## config.mk

```make
export PLATFORM = asap7
export DESIGN_NAME = wb_project_mux
export DESIGN_NICKNAME = d
export VERILOG_FILES = /design/src/rtl/wb_project_mux.sv
export SDC_FILE = /design/constraint.sdc
export NUM_CORES = 1
export LEC_CHECK = 0
export BUFFER_PORTS_ARGS = -buffer_cell BUFx2_ASAP7_75t_R
export CAP_MARGIN = 10
export CORE_AREA = 1 1 23.6 23.8
export CORNER = TC
export DETAILED_ROUTE_END_ITERATION = 16
export DIE_AREA = 0 0 24.6 24.8
export GPL_TIMING_DRIVEN = 0
export SYNTH_ARGS = -nofsm -noshare
export SYNTH_HDL_FRONTEND = slang
export SYNTH_SLANG_ARGS = --single-unit
```

## constraint.sdc

```tcl
# times in ps, capacitances in fF
create_clock -name wb_clk_i -period 400 [get_ports wb_clk_i]
set_clock_uncertainty 5 [all_clocks]
set_input_delay 80 -clock wb_clk_i [delete_from_list [all_inputs] [get_ports wb_clk_i]]
set_output_delay 80 -clock wb_clk_i [all_outputs]
set_load 1 [all_outputs]
```

## src/rtl/wb_project_mux.sv

```systemverilog
`default_nettype none
// ============================================================================
//  Module   : wb_project_mux
//  Purpose  : Shares one Wishbone user slot between N_PROJ projects. A
//             register-selected project receives the bus, pads and IRQs.
//             Forwarded accesses are registered and bounded by a watchdog.
//  Revision : 1.0 - initial release
// ============================================================================
module wb_project_mux #(
    parameter int          N_PROJ   = 4,
    parameter int          IO_PADS  = 38,
    parameter logic [31:0] CFG_BASE = 32'h3000_0000,
    parameter int          TIMEOUT  = 255,
    parameter logic [31:0] ERR_DATA = 32'hDEAD_BEEF
) (
    input  logic                      wb_clk_i,
    input  logic                      wb_rst_n_i,
    input  logic                      wbs_cyc_i,
    input  logic                      wbs_stb_i,
    input  logic                      wbs_we_i,
    input  logic [3:0]                wbs_sel_i,
    input  logic [31:0]               wbs_adr_i,
    input  logic [31:0]               wbs_dat_i,
    output logic                      wbs_ack_o,
    output logic [31:0]               wbs_dat_o,
    output logic [N_PROJ-1:0]         proj_cyc_o,
    output logic [N_PROJ-1:0]         proj_stb_o,
    output logic                      proj_we_o,
    output logic [3:0]                proj_sel_o,
    output logic [31:0]               proj_adr_o,
    output logic [31:0]               proj_dat_o,
    input  logic [N_PROJ-1:0]         proj_ack_i,
    input  logic [N_PROJ*32-1:0]      proj_dat_i,
    input  logic [N_PROJ*IO_PADS-1:0] proj_io_out_i,
    input  logic [N_PROJ*IO_PADS-1:0] proj_io_oeb_i,
    input  logic [N_PROJ*3-1:0]       proj_irq_i,
    output logic [N_PROJ-1:0]         proj_active_o,
    output logic [IO_PADS-1:0]        io_out,
    output logic [IO_PADS-1:0]        io_oeb,
    output logic [2:0]                irq
);

    localparam int              WAIT_W       = $clog2(TIMEOUT + 1);
    localparam logic [WAIT_W-1:0] C_WAIT_LAST = WAIT_W'(TIMEOUT - 1);
    localparam logic [8:0]      C_NPROJ      = 9'(N_PROJ);

    typedef enum logic [2:0] {
        ST_IDLE  = 3'd0,
        ST_LOCAL = 3'd1,
        ST_FWD   = 3'd2,
        ST_RESP  = 3'd3,
        ST_ERR   = 3'd4
    } state_t;

    state_t              state_q, state_d;
    logic [7:0]          sel_idx_q, sel_idx_d;
    logic                sel_en_q, sel_en_d;
    logic                to_flag_q, to_flag_d;
    logic [7:0]          to_cnt_q, to_cnt_d;
    logic [WAIT_W-1:0]   wait_q, wait_d;
    logic                ack_q, ack_d;
    logic [31:0]         dat_q, dat_d;

    logic                sel_valid;
    logic [N_PROJ-1:0]   sel_onehot;
    logic                sel_ack;
    logic [31:0]         sel_rdata;
    logic                req;
    logic                in_window;
    logic [31:0]         sel_rd;
    logic [31:0]         status_rd;

    // Bits of the master bus that carry no meaning for this block
    logic unused_ok;
    assign unused_ok = &{1'b0, wbs_sel_i, wbs_adr_i[1:0], wbs_dat_i[30:8]};

    // Broadcast copies of the master request to every project
    assign proj_we_o  = wbs_we_i;
    assign proj_sel_o = wbs_sel_i;
    assign proj_adr_o = wbs_adr_i;
    assign proj_dat_o = wbs_dat_i;

    assign req       = wbs_cyc_i && wbs_stb_i;
    assign in_window = (wbs_adr_i[31:3] == CFG_BASE[31:3]);
    assign sel_rd    = {sel_en_q, 23'd0, sel_idx_q};
    assign status_rd = {16'd0, to_cnt_q, 7'd0, to_flag_q};
    assign sel_valid = sel_en_q && ({1'b0, sel_idx_q} < C_NPROJ);

    // Decode the selected project and pick its pad, IRQ, ack and data slices
    always_comb begin
        sel_onehot = '0;
        io_out     = '0;
        io_oeb     = '1;
        irq        = '0;
        sel_ack    = 1'b0;
        sel_rdata  = '0;
        for (int p = 0; p < N_PROJ; p++) begin
            if (sel_valid && (sel_idx_q == 8'(p))) begin
                sel_onehot[p] = 1'b1;
                io_out        = proj_io_out_i[p*IO_PADS +: IO_PADS];
                io_oeb        = proj_io_oeb_i[p*IO_PADS +: IO_PADS];
                irq           = proj_irq_i[p*3 +: 3];
                sel_ack       = proj_ack_i[p];
                sel_rdata     = proj_dat_i[p*32 +: 32];
            end
        end
    end

    assign proj_active_o = sel_onehot;
    // Strobe follows the registered FWD state, so it drops the cycle FWD is left
    assign proj_cyc_o    = (state_q == ST_FWD) ? sel_onehot : '0;
    assign proj_stb_o    = (state_q == ST_FWD) ? sel_onehot : '0;
    assign wbs_ack_o     = ack_q;
    assign wbs_dat_o     = dat_q;

    // Next-state, register-file and response computation
    always_comb begin
        state_d   = state_q;
        sel_idx_d = sel_idx_q;
        sel_en_d  = sel_en_q;
        to_flag_d = to_flag_q;
        to_cnt_d  = to_cnt_q;
        wait_d    = wait_q;
        ack_d     = 1'b0;
        dat_d     = '0;
        case (state_q)
            ST_IDLE: begin
                if (req) begin
                    if (in_window) begin
                        // Local access completes on this edge; LOCAL is the ack cycle
                        state_d = ST_LOCAL;
                        ack_d   = 1'b1;
                        if (wbs_we_i) begin
                            if (!wbs_adr_i[2]) begin
                                sel_idx_d = wbs_dat_i[7:0];
                                sel_en_d  = wbs_dat_i[31];
                            end else if (wbs_dat_i[0]) begin
                                to_flag_d = 1'b0;
                                to_cnt_d  = '0;
                            end
                        end else begin
                            dat_d = wbs_adr_i[2] ? status_rd : sel_rd;
                        end
                    end else if (sel_valid) begin
                        state_d = ST_FWD;
                        wait_d  = '0;
                    end else begin
                        state_d = ST_ERR;
                        ack_d   = 1'b1;
                        dat_d   = wbs_we_i ? 32'd0 : ERR_DATA;
                    end
                end
            end
            ST_FWD: begin
                if (!wbs_cyc_i) begin
                    state_d = ST_IDLE;
                end else if (sel_ack) begin
                    state_d = ST_RESP;
                    ack_d   = 1'b1;
                    dat_d   = sel_rdata;
                end else if (wait_q == C_WAIT_LAST) begin
                    // This is the TIMEOUT-th strobe cycle without an ack
                    state_d   = ST_ERR;
                    ack_d     = 1'b1;
                    dat_d     = wbs_we_i ? 32'd0 : ERR_DATA;
                    to_flag_d = 1'b1;
                    to_cnt_d  = (to_cnt_q == 8'hFF) ? to_cnt_q : to_cnt_q + 8'd1;
                end else begin
                    wait_d = wait_q + WAIT_W'(1);
                end
            end
            ST_LOCAL, ST_RESP, ST_ERR: begin
                state_d = ST_IDLE;
            end
            default: begin
                state_d = ST_IDLE;
            end
        endcase
    end

    // State and register storage with asynchronous active-low reset
    always_ff @(posedge wb_clk_i or negedge wb_rst_n_i) begin
        if (!wb_rst_n_i) begin
            state_q   <= ST_IDLE;
            sel_idx_q <= '0;
            sel_en_q  <= 1'b0;
            to_flag_q <= 1'b0;
            to_cnt_q  <= '0;
            wait_q    <= '0;
            ack_q     <= 1'b0;
            dat_q     <= '0;
        end else begin
            state_q   <= state_d;
            sel_idx_q <= sel_idx_d;
            sel_en_q  <= sel_en_d;
            to_flag_q <= to_flag_d;
            to_cnt_q  <= to_cnt_d;
            wait_q    <= wait_d;
            ack_q     <= ack_d;
            dat_q     <= dat_d;
        end
    end

endmodule
`default_nettype wire

```

==> run summary <==
Pin count of the biggest net entering global routing: 63
Library cell used as clock root buffer: BUFx8
Buffers and inverters on the worst path: 4
Antenna diodes: 0
Part of the Yosys area used for sequential elements: 0.228
Worst r2r dst: wbs_dat_o[4]$_DFF_PN0_
CTS Buf Count: 9
Slew at the pin closest to its max-slew limit: 290 ps
Post-route cell area: 177 um^2
Instance area after placement: 160 um^2
Area occupied by multi-input gates: 66.3 um^2
Mapped Cells: 914
Overall power after layout: 507 uW
Buffers from clock root to sink, at most: 2
GP Congestion: 0.657
Combined flip-flop and latch cell area: 23.5 um^2
Internal power: 339 uW
Most frequent cell on the critical path: BUFx3
NumNets Final: 2,248
Number of cells on the worst hold path: 2
Critical setup path kind: reg2out
Top-level I/O count: 714
Area of the placeable core: 512 um^2
Effective utilization at floorplan: 0.201
Kind of capture point of the worst setup path: output pin
Clk slew on worst S/H paths: 19 ps
Number of rows created at floorplan: 84
Cell depth of the worst flop-to-flop path: 13
Post-Syn Area per Cell: 0.113 um^2
Fin crit share: 1.23
Total grt overflow: 0
Vias after detailed routing: 13,700
Asr flop ratio synth: 1.00
Total leakage power: 0.208 uW
Crit start category: register
Number of setup violations in the final report: 91
Area growth, synth to finish: 72.0%
Top-area cell type share of the netlist area: 0.228
Library cell with the highest instance count after synthesis: AO21x1
Cell with the largest stage delay on the worst path: DFFASRHQNx1
HP Class: in2reg
HPWL after detailed placement: 5270 um
Final total negative setup slack: -5714 ps
Clock network fraction of design power: 0.344
Minimum setup slack after placement: -96.1 ps
Final min period: 490 ps
Gr usage total: 0.118
Number of hold buffers added after CTS: 0
Switching power: 168 uW
Combinational group share of total power: 0.378
Worst flop-to-flop path startpoint: sel_idx_q[2]$_DFFE_PN0P_
Remaining antenna violation count after routing: 0
Netlist area before placement: 103 um^2
Clock network latency to the later pin of the worst-skew pair: 58 ps
Fillcell total: 2,585
Max Cap Violations: 0
Worst Min Path Start: wbs_dat_i[3]
Power per cell area: 2870 nW/um^2
Worst Path Arrival: 405 ps
Die boundary width: 24.6 um
WL final: 6260 um
DRT iter0 DRCs: 240
Worst VDD drop: 1.23 mV
Leading area contributor after synthesis: DFFASRHQNx1
Register-to-register setup slack: 11 ps
Synth Warn #: 1
Highest fanout seen on the critical path: 8
Ranking of synthesized cells by area: DFFASRHQNx1, AO21x1, AND2x2
Number of global-route vias before repair: 13,100
Number of endpoints with negative hold slack in the final report: 0
Switching share of power: 0.331
Die Y: 24.8 um
Ratio of cells with drive above 1 in the final layout: 0.697
Setup ws final: -90.1 ps
Remaining routing DRC violations: 0
Critical path's top delay family: simple AND/OR/NAND/NOR gates
TritonCTS Sinks: 62
Largest stage delay on the critical path: 64 ps
Worst relative slew slack: 0.0944
H-tree Lvls: 3
First-pass GRT wire length: 8500 um
Commonest cells post-synth: AO21x1, BUFx2, AND2x2
Quantity of I/O buffers inserted on ports: 684
RSZ-0062 raised after global routing: true
Status: finished, violations left
Number of flip-flops and latches in the synthesized netlist: 62
Achievable frequency: 2040 MHz
Number of library cell types mapped by synthesis: 33
Top FF cell, synth: DFFASRHQNx1
TritonCTS clock tree: built
Violated checks: negative setup slack
Crit-path cells: BUFx3 > NAND3x1 > OR5x2 > OR3x1 > BUFx6f > BUFx12f > OR2x2 > OA211x2 > AO21x1 > BUFx3
Floorplan die area: 610 um^2
Router iterations before antenna repair: 4
Sequential share of power: 0.278
Via count normalized by instance count: 7.22
Data required time of the critical path: 315 ps
Hold worst-path end: sel_idx_q[3]$_DFFE_PN0P_
Slew Limit Fails: 0
Detail-routed net length per standard cell: 3.29 um
## through the flow
step	cells	hold slack (ps)	util
after floorplan	975	53.2	-
after global placement	1827	55.4	0.313
after detailed placement	1827	56.4	0.313
after CTS	1887	39.8	0.341
after global routing	1900	37.1	0.346
final	1900	40.0	0.346
## layer usage
metal / track usage / wire, um / vias up
M1: - / - / 4822
M2: 0.234 / 2040 / 6893
M3: 0.205 / 2520 / 1549
M4: 0.0870 / 1130 / 457
M5: 0.0632 / 575 / 0
M6: 0 / 0 / 0
M7: 0 / 0 / -
## timing repair
item,in CTS,in global routing
cloned,7,2
pin swaps,14,23
setup buffers,39,14
gates resized for setup,231,52
setup endpoints to repair,92,118
## worst max path at each step
stage | end | cells past startpoint | startpoint
detailed placement | io_oeb[35] | 9 | sel_idx_q[2]$_DFFE_PN0P_
floorplan | io_oeb[35] | 8 | sel_idx_q[2]$_DFFE_PN0P_
global route | io_oeb[21] | 10 | sel_idx_q[2]$_DFFE_PN0P_
global placement | io_oeb[35] | 9 | sel_idx_q[2]$_DFFE_PN0P_
finish | io_oeb[37] | 10 | sel_idx_q[2]$_DFFE_PN0P_
CTS | io_oeb[37] | 10 | sel_idx_q[3]$_DFFE_PN0P_
## flip-flops by register name (all words and copies together) (netlist names)
register,count
wait_q,8
to_flag_q,1
wbs_dat_o,32
state_q,3
sel_idx_q,8
sel_en_q,1
to_cnt_q,8
wbs_ack_o,1
## final cells by class
type,count,area share
buffer,146,0.0857
clock buffer,9,0.00890
clock inverter,7,0.00618
inverter,67,0.0166
multi-input combinational,635,0.375
sequential,62,0.133
tap,168,0.0277
tie,62,0.0153
timing repair buffer,744,0.332
## cell usage in the layout (no fill, tap or decap), types with 4 or more instances in the layout
master         n
BUFx2        704
AO21x1       199
AND2x2       121
BUFx3        119
INVx1         66
DFFASRHQNx1   62
TIEHIx1       62
AO222x2       39
BUFx6f        37
OA211x2       35
OR2x2         35
AO22x2        24
BUFx12f       23
OA21x2        21
AO221x1       21
NAND2x1       20
AND3x1        18
OR4x1         16
NOR2x1        14
AO22x1        11
OR3x1         10
BUFx8          9
BUFx4f         7
AND4x1         6
OA222x2        6
OAI21x1        6
OR5x1          5
AND2x4         4
## cells by family after synthesis
family,share of synthesized area
other,0.000425
AND/OR/NAND/NOR,0.234
AO/OA/AOI/OAI,0.399
flip-flops,0.228
buffers and inverters,0.139
## worst register-to-register path: stages, from the launching register on
cell and delay [ps]:
DFFASRHQNx1 64, BUFx3 24, AND3x1 26, AND5x2 37
BUFx6f 20, BUFx6f 16, AND3x1 25, BUFx3 23
BUFx6f 19, BUFx3 18, BUFx4f 20, AO22x1 25
AO221x1 24, AO32x1 26
## power by group through the flow
stage          clock, uW  sequential (uW)  combinational [uW]
3_3_place_gp           0              144                 189
2_1_floorplan          0              143                72.7
6_report             175              141                 192
5_1_grt              185              141                 200
4_1_cts              177              141                 191
3_5_place_dp           0              144                 190
Power figures use the tool's default switching activity.
